`src/rtl/fetch_stage.sv`:
```
// fetch_stage: owns the PC, captures ROM output into the IR with stall/redirect handling.
// Optional feature macro: JMP_FOLD_EN (resolve JMP opcodes locally in fetch).
`default_nettype none

module fetch_stage #(
  parameter int                PC_W     = 8,
  parameter int                OP_W     = 16,
  parameter logic [PC_W-1:0]   RESET_PC = '0
) (
  input  logic              clk,
  input  logic              rst,
  output logic [PC_W-1:0]   pc,
  input  logic [OP_W-1:0]   op,
  input  logic              stall,
  input  logic              redirect,
  input  logic [PC_W-1:0]   redirect_pc,
  output logic [OP_W-1:0]   ir,
  output logic [PC_W-1:0]   ir_pc,
  output logic              ir_valid,
  output logic [15:0]       fetch_cnt
);

  typedef enum logic [1:0] {
    S_BOOT  = 2'd0,
    S_RUN   = 2'd1,
    S_HOLD  = 2'd2,
    S_FLUSH = 2'd3
  } state_t;

  state_t            state_q, state_d;
  logic [PC_W-1:0]   pc_q, pc_d;
  logic [OP_W-1:0]   ir_q, ir_d;
  logic [PC_W-1:0]   ir_pc_q, ir_pc_d;
  logic              valid_q, valid_d;
  logic [15:0]       cnt_q, cnt_d;
  logic              fold;

`ifdef JMP_FOLD_EN
  localparam logic [3:0] JMP_OPC = 4'hB;
  assign fold = (op[OP_W-1 -: 4] == JMP_OPC);
`else
  assign fold = 1'b0;
`endif

  always_ff @(posedge clk or posedge rst) begin
    if (rst) begin
      state_q <= S_BOOT;
      pc_q    <= RESET_PC;
      ir_q    <= '0;
      ir_pc_q <= '0;
      valid_q <= 1'b0;
      cnt_q   <= '0;
    end else begin
      state_q <= state_d;
      pc_q    <= pc_d;
      ir_q    <= ir_d;
      ir_pc_q <= ir_pc_d;
      valid_q <= valid_d;
      cnt_q   <= cnt_d;
    end
  end

  always_comb begin
    state_d = state_q;
    pc_d    = pc_q;
    ir_d    = ir_q;
    ir_pc_d = ir_pc_q;
    valid_d = valid_q;
    cnt_d   = cnt_q;
    unique case (state_q)
      S_BOOT: state_d = S_RUN;
      default: begin
        // FLUSH and HOLD-release both behave exactly like RUN.
        if (redirect) begin
          pc_d    = redirect_pc;
          valid_d = 1'b0;
          state_d = S_FLUSH;
        end else if (stall) begin
          state_d = S_HOLD;
        end else begin
          state_d = S_RUN;
          if (fold) begin
            pc_d    = op[PC_W+3:4];
            valid_d = 1'b0;
          end else begin
            ir_d    = op;
            ir_pc_d = pc_q;
            valid_d = 1'b1;
            pc_d    = pc_q + 1'b1;
            cnt_d   = (cnt_q == 16'hFFFF) ? cnt_q : cnt_q + 16'd1;
          end
        end
      end
    endcase
  end

  assign pc        = pc_q;
  assign ir        = ir_q;
  assign ir_pc     = ir_pc_q;
  assign ir_valid  = valid_q;
  assign fetch_cnt = cnt_q;

endmodule

`default_nettype wire

```
`config.mk`:
```
export PLATFORM = asap7
export DESIGN_NAME = fetch_stage
export DESIGN_NICKNAME = d
export VERILOG_FILES = /design/src/rtl/fetch_stage.sv
export SDC_FILE = /design/constraint.sdc
export NUM_CORES = 1
export LEC_CHECK = 0
export BUFFER_PORTS_ARGS = -buffer_cell BUFx2_ASAP7_75t_R
export CAP_MARGIN = 40
export CORE_ASPECT_RATIO = 1.25
export CORE_UTILIZATION = 53
export CORNER = WC
export DETAILED_ROUTE_END_ITERATION = 10
export PLACE_DENSITY_LB_ADDON = 0.2
export SYNTH_ARGS = -nofsm -noshare
export SYNTH_HDL_FRONTEND = slang
export SYNTH_SLANG_ARGS = --single-unit
```
`constraint.sdc`:
```
# times in ps, capacitances in fF
create_clock -name clk -period 1073 [get_ports clk]
set_clock_uncertainty 10 [all_clocks]
set_input_delay 214.6 -clock clk [delete_from_list [all_inputs] [get_ports clk]]
set_output_delay 214.6 -clock clk [all_outputs]
set_load 2 [all_outputs]
```
==> impl_results.md, run 1 <==
- Outcome: complete, no violations
- Final Hold Vio Count: 0
- Clock Sinks: about 50
- Fin crit share: 0.5358
- Ranking of synthesized cells by area: DFFASRHQNx1, OA21x2, INVx1
- Area of the mapped netlist: between 30 and 40 um2
- Root buffer cell: BUFx2
- Drt first pass iters: 2
- Worst setup slack after layout: between 400 and 500 ps
- Hold buffers post-CTS: 0
- WL/cell: between 1.5 and 2 um
- Syn-to-layout area delta: 26.90%
- CTS max path bufs: 2
- Switching share of total power: 0.3465
- First-pass GRT wire length: between 1 and 1.5 mm
- Top delay family on crit path: simple AND/OR/NAND/NOR gates
- Yosys warns: 1
- MaxCap Viol Count: 0
- Hold Path Class: reg -> reg
- Worst-Margin Slew: between 200 and 250 ps
- Critical path origin: redirect
- Share of the synthesized area in the top cell type: 0.5231
- Num CTS Buffers: 5
- Commonest non-fill, non-tap cell in the layout: BUFx2
- Highest-count cells in the layout ignoring fill and taps: BUFx2, INVx1, DFFASRHQNx1, TIEHIx1, OA21x2
- Post-synthesis adder-cell area fraction: 0
- GRT overflow: 0
- Non-Filler Instances: 449
- Total power: 130.5 uW
- Register bit total from synthesis: slightly above 50
- Via density: 5.835
- Layout Nets: between 400 and 500
- Gpl congestion: about 0.55
- Uppermost layer routed: M5
- Compound-gate portion of the synthesized area: 0.1732
- Antenna cells: 0
- RSZ-0062 raised after global routing: false
- Routed Wire Length: a little under 700 um
- Critical Path Source Type: primary input
- Part of the power in registers: 0.458
- CTS tree: done
- Cells after DPL: 441
- R2R depth: 4
- CP Capture Type: flop
- DRT M2 WL: 236 um
- Post-place instance area: about 46 um2
- Sw Pwr: ~45 uW
- Data required, critical path: between 1000 and 1500 ps
- Hpwl dp: ~520 um
- Clk Latency, worst-skew pair: ~85 ps
- Setup Viol. Count Final: 0
- I/O Buffers: 76
- Leak: between 400 and 500 nW
- M4 WL: ~74 um
- Routed wl M3: 338 um
- CP max-delay cell: AND3x1
- Tmin final: roughly 570 ps
- Data arrival, critical path: just over 600 ps
- Initial Utilization: 0.5442
- CP Max Fanout: 19
- Critical-path cell list: BUFx2 > INVx1 > AND3x1 > OA21x2 > XNOR2x2
- Cell row count: 34
- Final setup TNS: 0 ps
- Area leader, netlist: DFFASRHQNx1
- Vias in the first global route: between 2000 and 3000
- Post-Syn Instances: ~260
- Core area: about 68 um2
- Largest net degree at the start of global routing: 38
- Htree depth: 2
- # DRC: 0
- Post-synthesis xor/xnor area fraction: 0.04852
- RR Endpoint: fetch_cnt[13]
- Fin util: 0.6906
- Worst Hold Path EP: ir_pc[6]
- Cts repair resizes: 0
- Top-level port count: 77
- R2R setup slack: 612 ps
- Hold path cells: 2
- Share of post-route cells with drive strength above 1: 0.4094
- Power Density: around 2800 nW/um2
- Synth cell types: 29
- Filler instances: slightly above 400
- DIE WIDTH: 9.469 um
- Reg clk slew, reported paths: 70 ps
- Combinational family with the most area after synthesis: compound AO/OA/AOI/OAI gates
- DR vias: approximately 2600
- VDD IR max: between 0.0008 and 0.0009 V
- Die area: about 110 um2
- Worst R2R Start: state_q[0]
- Total track usage: 0.08167
- CP bufs+invs: 2
- Drt initial violations: 70
- Worst path max stage delay: between 100 and 150 ps
- Post-CTS setup buffer count: 0
- Rel. slew slack: 0.3205
- Clock Power Share: 0.176
- Register area share after synthesis: 0.5231
- Simple-Gate Fraction of Synth Area: 0.1708
- Post-Place Worst Slack: 410.3 ps
- Hold WS: 90.31 ps
- Slew Viols, Final: 0
- Comb pwr share: 0.366
- Final instance area: 46.90 um2
- Post-DRT Antenna Nets: 0
- FMAX: 1740 MHz
- Die Y: roughly 11 um
- Internal Power: 84.86 uW
- Critical path class: in -> reg
- Syn Area/Cell: between 0.1 and 0.15 um2
- Hold_sp: ir_pc[6]
-- tightest hold or removal path: stages (launching register included) --
cell and delay (ps):
DFFASRHQNx1 97, NAND2x1 17, OA21x2 24
-- worst max path at each step --
stage / end / slack [ps] / depth (start not counted)
after detailed placement: fetch_cnt[0] / 410 / 5
after global routing: fetch_cnt[0] / 491 / 5
after floorplan: fetch_cnt[13] / 576 / 5
final: fetch_cnt[0] / 498 / 5
after CTS: fetch_cnt[0] / 504 / 5
after global placement: fetch_cnt[0] / 415 / 5
-- registers in the layout, indices dropped and copies added, names as in the netlist --
register,flops
fetch_cnt,16
ir,16
ir_pc,8
ir_valid,1
pc,8
state_q,2
-- metal layers --
layer	global-route usage	up-vias
M1	-	1006
M2	0.1710	1406
M3	0.1645	163
M4	0.04101	45
M5	0.02581	0
M6	0	0
M7	0	-
-- final cells by class --
type / instances / area, um2 / area share
inverters: 55 / 2.420 / 0.05160
clock inverters: 1 / 0.07290 / 0.001554
tie cells: 51 / 2.231 / 0.04756
multi-input cells: 139 / 14.51 / 0.3093
repair buffers: 77 / 5.613 / 0.1197
well taps: 68 / 1.983 / 0.04228
flip-flops and latches: 51 / 19.33 / 0.4122
clock buffers: 7 / 0.7436 / 0.01585
-- cell usage after synthesis, drive strengths merged --
library cell	number
AND2	4
AND3	4
AND4	2
AO21	11
AO211	1
AO22	4
AO32	2
AOI21	4
BUF	9
DFFASRHQN	51
INV	55
NAND2	10
NAND3	1
NOR2	6
NOR3	1
OA21	33
OA211	1
OA22	1
OAI21	3
OR2	20
OR3	13
OR4	4
OR5	3
TIEHI	1
XNOR2	11
-- power groups by stage --
stage	Clock [mW]	Combinational [mW]	Sequential [mW]
2_1_floorplan	0	0.0340	0.0598
3_3_place_gp	0	0.0474	0.0608
3_5_place_dp	0	0.0479	0.0609
4_1_cts	0.0232	0.0481	0.0597
5_1_grt	0.0246	0.0502	0.0604
6_report	0.0230	0.0477	0.0598
-- cell families after synthesis --
| kind of cell | count (synthesis) |
|---|---|
| AOI/OAI and AO/OA | 60 |
| xor gates and xnor gates | 11 |
| buffers and inverters | 64 |
| other | 1 |
| and+or+nand+nor | 68 |
| DFF | 51 |
No activity file was read; power rests on OpenSTA's default activity.
==> run 2, diff against run 1 <==
--- a/config.mk
+++ b/config.mk
@@ -8,7 +8,7 @@
 export BUFFER_PORTS_ARGS = -buffer_cell BUFx2_ASAP7_75t_R
 export CAP_MARGIN = 40
 export CORE_ASPECT_RATIO = 1.25
-export CORE_UTILIZATION = 53
+export CORE_UTILIZATION = 48
 export CORNER = WC
 export DETAILED_ROUTE_END_ITERATION = 10
 export PLACE_DENSITY_LB_ADDON = 0.2
==> constraint.sdc (replaced) <==
# times in ps, capacitances in fF
create_clock -name clk -period 470 [get_ports clk]
set_clock_uncertainty 10 [all_clocks]
set_input_delay 94 -clock clk [delete_from_list [all_inputs] [get_ports clk]]
set_output_delay 94 -clock clk [all_outputs]
set_load 2 [all_outputs]
==> impl_results.md, run 2 (synthesis gave the netlist of run 1 again) <==
- Antenna cells: 0 (unchanged)
- Critical Path Source Type: flop
- R2R depth: 4 (unchanged)
- Hold_sp: stall
- Worst Hold Path EP: state_q[0]
- Hold Path Class: in -> reg
- Root buffer cell: BUFx2
- Die Y: 11.81 um (+4.2%)
- Cell row count: 36 (+5.9%)
- Syn-to-layout area delta: 28.09%
- Vias in the first global route: 2701 (+7.1%)
- I/O Buffers: 76 (unchanged)
- Power Density: 6214 nW/um2 (+120%)
- Most frequent CP cell: OR3x1
- R2R setup slack: 58 ps (-554 ps)
- Clock Sinks: 51 (unchanged)
- WL/cell: 1.559 um (+2.6%)
- Worst path max stage delay: 129 ps (-19 ps)
- Non-Filler Instances: 458 (+2.0%)
- CP bufs+invs: 0 (-2)
- Critical path class: reg -> reg
- Drt initial violations: 36 (-49%)
- Total track usage: 0.07725 (-0.004421)
- Layout Nets: 413 (+1.2%)
- RSZ-0062 raised after global routing: false
- Initial Utilization: 0.4890 (-0.05522)
- Commonest non-fill, non-tap cell in the layout: BUFx2
- Top-level port count: 77 (unchanged)
- Data required, critical path: 518 ps (-603 ps)
- CTS tree: done
- CTS max path bufs: 2 (unchanged)
- DIE WIDTH: 9.848 um (+4.0%)
- Switching share of total power: 0.3472 (+0.0006678)
- Top delay family on crit path: simple AND/OR/NAND/NOR gates
- Num CTS Buffers: 5 (unchanged)
- Cts repair resizes: 0 (unchanged)
- Final setup TNS: 0 ps (unchanged)
- FMAX: between 2000 and 2500 MHz
- Sw Pwr: 102.1 uW (+130%)
- CP Max Fanout: 5 (-14)
- Cells after DPL: 450 (+2.0%)
- Tmin final: roughly 400 ps
- RR Endpoint: fetch_cnt[11]
- DR vias: 2685 (+2.5%)
- Rel. slew slack: 0.5571 (+0.2365)
- Data arrival, critical path: 460 ps (-163 ps)
- Worst R2R Start: fetch_cnt[1]
- Hold buffers post-CTS: 0 (unchanged)
- # DRC: 0 (unchanged)
- CP max-delay cell: DFFASRHQNx1
- CP Capture Type: flop
- Critical-path cell list: OR4x1 > OR3x1 > OR3x1 > XNOR2x2
- VDD IR max: 0.001838 V (+110%)
- Final Hold Vio Count: 0 (unchanged)
- Post-DRT Antenna Nets: 0 (unchanged)
- Internal Power: 191.6 uW (+130%)
- Part of the power in registers: 0.458 (about the same)
- Hold WS: 10.45 ps (-79.86 ps)
- Outcome: complete, no violations
- Core area: 75.58 um2 (+11%)
- Htree depth: 2 (unchanged)
- Reg clk slew, reported paths: 67 ps (-3 ps)
- Die area: 116.3 um2 (+8.4%)
- GRT overflow: 0 (unchanged)
- Post-CTS setup buffer count: 0 (unchanged)
- Setup Viol. Count Final: 0 (unchanged)
- Clock Power Share: 0.165 (-0.011)
- Clk Latency, worst-skew pair: 84 ps (about the same)
- Slew Viols, Final: 0 (unchanged)
- Hpwl dp: 540.5 um (+3.3%)
- Final instance area: 47.34 um2 (+0.93%)
- First-pass GRT wire length: 1.183 mm (+6.2%)
- Routed Wire Length: 714 um (+4.7%)
- MaxCap Viol Count: 0 (unchanged)
- Worst-Margin Slew: 141.7 ps (-75.69 ps)
- Share of post-route cells with drive strength above 1: 0.4171 (+0.007650)
- Drt first pass iters: 4 (+2)
- Highest-count cells in the layout ignoring fill and taps: BUFx2, INVx1, DFFASRHQNx1, TIEHIx1, OA21x2
- Gpl congestion: 0.5417 (-0.86%)
- Leak: 413.1 nW (+1.1%)
- Largest net degree at the start of global routing: 32 (-16%)
- Hold path cells: 2 (unchanged)
- Post-place instance area: 46.63 um2 (+1.2%)
- Via density: 5.862 (+0.47%)
- Fin crit share: 0.8765
- Total power: 294.2 uW (+130%)
- Comb pwr share: 0.377 (+0.011)
-- run 2: cell count changes in the layout (fill, tap and decap cells not counted), sizes merged --
cell,delta
BUF,+6
INV,-1
-- run 2: power by group through the flow --
stage	logic (mW)	clock network, mW	registers (mW)
floorplan	0.0773	0	0.136
global placement	0.111	0	0.137
detailed placement	0.112	0	0.137
CTS	0.112	0.0494	0.135
global route	0.118	0.0517	0.136
finish	0.111	0.0485	0.135
-- run 2: layer usage --
metal / routed length, um / track usage / up-vias
M7: 0 / 0 / -
M4: 54 / 0.02667 / 45
M6: 0 / 0 / 0
M1: - / - / 1015
M5: 39 / 0.02380 / 0
M2: 268 / 0.1637 / 1484
M3: 351 / 0.1635 / 141
-- run 2: worst max path at each step --
| stage | startpoint | depth (start not counted) | slack (ps) | end |
|---|---|---|---|---|
| after detailed placement | redirect | 5 | 66 | ir[5] |
| final | fetch_cnt[1] | 4 | 58 | fetch_cnt[11] |
| after CTS | pc[0] | 2 | 57 | pc[0] |
| after global placement | redirect | 5 | 69 | ir[9] |
| after floorplan | fetch_cnt[0] | 4 | 77 | fetch_cnt[13] |
| after global routing | pc[0] | 2 | 46 | pc[0] |
-- run 2: final cells by class --
| cell class | count | area (um2) |
|---|---|---|
| Clock buffer | 8 | 0.7144 |
| Tap cell | 72 | 2.100 |
| Sequential cell | 51 | 19.33 |
| Inverter | 55 | 2.420 |
| Multi-Input combinational cell | 139 | 14.51 |
| Timing Repair Buffer | 82 | 6.036 |
| Fill cell | 480 | 28.24 |
| Tie cell | 51 | 2.231 |
-- run 2: stage by stage --
step,setup slack [ps],utilization
final,58.03,0.6264
after global routing,45.86,0.6264
after CTS,57.04,0.6264
after detailed placement,65.85,0.6169
after global placement,68.95,0.6169
after floorplan,76.56,-
==> run 3, diff against run 2 <==
==> config.mk (replaced) <==
export PLATFORM = asap7
export DESIGN_NAME = fetch_stage
export DESIGN_NICKNAME = d
export VERILOG_FILES = /design/src/rtl/fetch_stage.sv
export SDC_FILE = /design/constraint.sdc
export NUM_CORES = 1
export LEC_CHECK = 0
export ABC_AREA = 1
export BUFFER_PORTS_ARGS = -buffer_cell BUFx4_ASAP7_75t_R
export CAP_MARGIN = 40
export CORE_ASPECT_RATIO = 1.25
export CORE_UTILIZATION = 49
export CORNER = WC
export DETAILED_ROUTE_END_ITERATION = 10
export PLACE_DENSITY_LB_ADDON = 0.2
export SETUP_SLACK_MARGIN = 15.0
export SYNTH_ARGS = -nofsm -noshare
export SYNTH_HDL_FRONTEND = slang
export SYNTH_SLANG_ARGS = --single-unit
==> impl_results.md, run 3 <==
- Total track usage: 0.08192 (+0.004667)
- DR vias: 2941 (+9.5%)
- Share of post-route cells with drive strength above 1: 0.3049 (-0.1122)
- Yosys warns: 1 (unchanged)
- CP max-delay cell: DFFASRHQNx1
- Routed Wire Length: 812 um (+14%)
- Ys async rst share: 1.000 (unchanged)
- First-pass GRT wire length: 1.352 mm (+14%)
- CTS tree: done
- Slew Viols, Final: 0 (unchanged)
- Commonest non-fill, non-tap cell in the layout: BUFx4
- Sw Pwr: 107.6 uW (+5.4%)
- Dominant synthesized flop cell: DFFASRHQNx1
- Tmin final: 423.0 ps (+11.03 ps)
- Leak: 563.5 nW (+36%)
- CP bufs+invs: 3 (+3)
- Register area share after synthesis: 0.4622 (-0.06089)
- Die Y: 12.33 um (+4.4%)
- Area leader, netlist: DFFASRHQNx1
- Largest net degree at the start of global routing: 35 (+9.4%)
- CP Max Fanout: 3 (-2)
- Num CTS Buffers: 5 (unchanged)
- Critical Path Source Type: flop
- Cell row count: 37 (+2.8%)
- Highest-count cells in the layout ignoring fill and taps: BUFx4, INVx1, DFFASRHQNx1, TIEHIx1
- Share of the synthesized area in the top cell type: 0.4622 (-0.06089)
- Hold WS: 27.89 ps (+17.44 ps)
- Top-level port count: 77 (unchanged)
- Syn Area/Cell: 0.1363 um2 (-6.0%)
- GRT overflow: 0 (unchanged)
- WL/cell: 1.562 um (+0.17%)
- DIE WIDTH: 10.26 um (+4.2%)
- Die area: 126.6 um2 (+8.8%)
- Core area: 82.00 um2 (+8.5%)
- Antenna cells: 0 (unchanged)
- Fin crit share: 0.9000 (+0.02347)
- Drt initial violations: 27 (-25%)
- Clock Sinks: 51 (unchanged)
- FMAX: 2364 MHz (-2.6%)
- Final setup TNS: 0 ps (unchanged)
- Clk Latency, worst-skew pair: 85 ps (about the same)
- Synth cell types: 25 (-14%)
- Final Hold Vio Count: 0 (unchanged)
- Fin util: 0.6702 (+0.04381)
- Outcome: complete, no violations
- Register area: 19.33 um2 (unchanged)
- I/O Buffers: 76 (unchanged)
- Htree depth: 2 (unchanged)
- Post-Syn Instances: 307 (+20%)
- Gpl congestion: 0.5367 (-0.92%)
- Via density: 5.656 (-3.5%)
- MaxCap Viol Count: 0 (unchanged)
- Rel. slew slack: 0.3395 (-0.2175)
- VDD IR max: 0.001689 V (-8.1%)
- CP Capture Type: output port
- Register bit total from synthesis: 51 (unchanged)
- Critical-path cell list: BUFx2 > INVx1 > BUFx4
- RSZ-0062 raised after global routing: false
- Layout Nets: 475 (+15%)
- Drt first pass iters: 3 (-1)
- Data required, critical path: 366 ps (-152 ps)
- Data arrival, critical path: 319 ps (-141 ps)
- Hpwl dp: 657.7 um (+22%)
- Switching share of total power: 0.3765 (+0.02937)
- # DRC: 0 (unchanged)
- Reg clk slew, reported paths: 65 ps (-2 ps)
- Top delay family on crit path: flip-flops
- Comb pwr share: 0.452 (+0.075)
- Area occupied by multi-input gates: 18.92 um2 (+30%)
- Setup Viol. Count Final: 0 (unchanged)
- Vias in the first global route: 2974 (+10%)
- Syn-to-layout area delta: 31.37%
- Hold Path Class: in -> async
- Ranking of synthesized cells by area: DFFASRHQNx1, NAND2x1, NOR2x1
- CTS max path bufs: 2 (unchanged)
- Internal Power: 177.6 uW (-7.3%)
- Part of the power in registers: 0.410 (-0.048)
- Power Density: 5201 nW/um2 (-16%)
- Critical path class: reg -> out
- Clock Power Share: 0.137 (-0.028)
- Commonest cells post-synth: INVx1, DFFASRHQNx1, NAND2x1, NOR2x1, AO21x1
- Worst-Margin Slew: 211.4 ps (+69.61 ps)
- Root buffer cell: BUFx2
- Worst path max stage delay: 121 ps (-8 ps)
- Initial Utilization: 0.5101 (+0.02114)
- Area of the mapped netlist: 41.83 um2 (+13%)
- Count leader, synth: INVx1
- Post-DRT Antenna Nets: 0 (unchanged)
- Total power: 285.8 uW (-2.8%)
- Filler instances: 497 (+3.5%)
-- run 3: cell types whose count changed after synthesis, sizes merged, moves of 17 or more --
cell   change
NOR2      +31
NAND2     +28
OA21      -28
AO21      +17
OR2       -17
-- run 3: worst reg2reg max path: stages, from the launching register on --
cell and delay (ps):
DFFASRHQNx1 128, NOR2x2 41, NAND2x2 34, NOR2x2 30, AOI21x1 24, BUFx6f 36
BUFx6f 38, XOR2x2 52
-- run 3: final timing paths --
check / start / to / slack [ps] / cells past startpoint
hold reg to reg: pc[3] / pc[3] / 84 / 1
hold / removal: rst / ir_pc[0] / 28 / 2
setup reg to reg: fetch_cnt[0] / fetch_cnt[0] / 60 / 7
max in group asynchronous: rst / fetch_cnt[14] / 292 / 3
min in group clk: redirect_pc[1] / pc[1] / 28 / 3
setup / recovery: fetch_cnt[5] / fetch_cnt[5] / 47 / 3
-- run 3: cells by family (layout without fill, tap and decap cells) --
logic type	Yosys count	after routing	synth area share
AOI/OAI and AO/OA	63	63	0.1558
and+or+nand+nor	108	108	0.2429
DFF	51	51	0.4622
buffers and inverters	70	159	0.08435
xor gates and xnor gates	14	14	0.05368
other	1	51	0.001046
-- run 3: stage by stage --
stage          instances  cell area [um2]  worst slack [ps]
2_1_floorplan        357            44.02             45.00
3_3_place_gp         512            54.28             36.32
3_5_place_dp         512            54.28             29.54
4_1_cts              518            54.73             24.34
5_1_grt              520            54.95             25.14
6_report             520            54.95             47.00
-- run 3: area by class of cell --
type	instances	area share
flip-flops and latches	51	0.3518
multi-input cells	185	0.3444
repair buffers	92	0.1661
inverters	61	0.04962
tie cells	51	0.04059
well taps	74	0.03927
clock buffers	5	0.006633
clock inverters	1	0.001592
-- run 3: layer usage --
layer,vias up,GRT usage,wire (um),part of all wire
M1,1166,-,-,-
M3,155,0.1766,420,0.52
M2,1567,0.1580,269,0.33
M5,0,0.03711,55,0.068
M4,53,0.02964,66,0.081
M7,-,0,0,0
M6,0,0,0,0
-- run 3: power by group through the flow --
stage,clock [mW],combinational [mW],sequential [mW]
after floorplan,0,0.0819,0.121
after global placement,0,0.128,0.119
after detailed placement,0,0.129,0.120
after CTS,0.0405,0.130,0.117
after global routing,0.0432,0.135,0.119
final,0.0392,0.129,0.117
-- run 3: repair_timing --
action | 4_1_cts | 5_1_grt
gates resized for setup | 0 | 0
hold buffers | 0 | 0
endpoints found under the setup margin | 0 | 6
setup buffers | 0 | 2
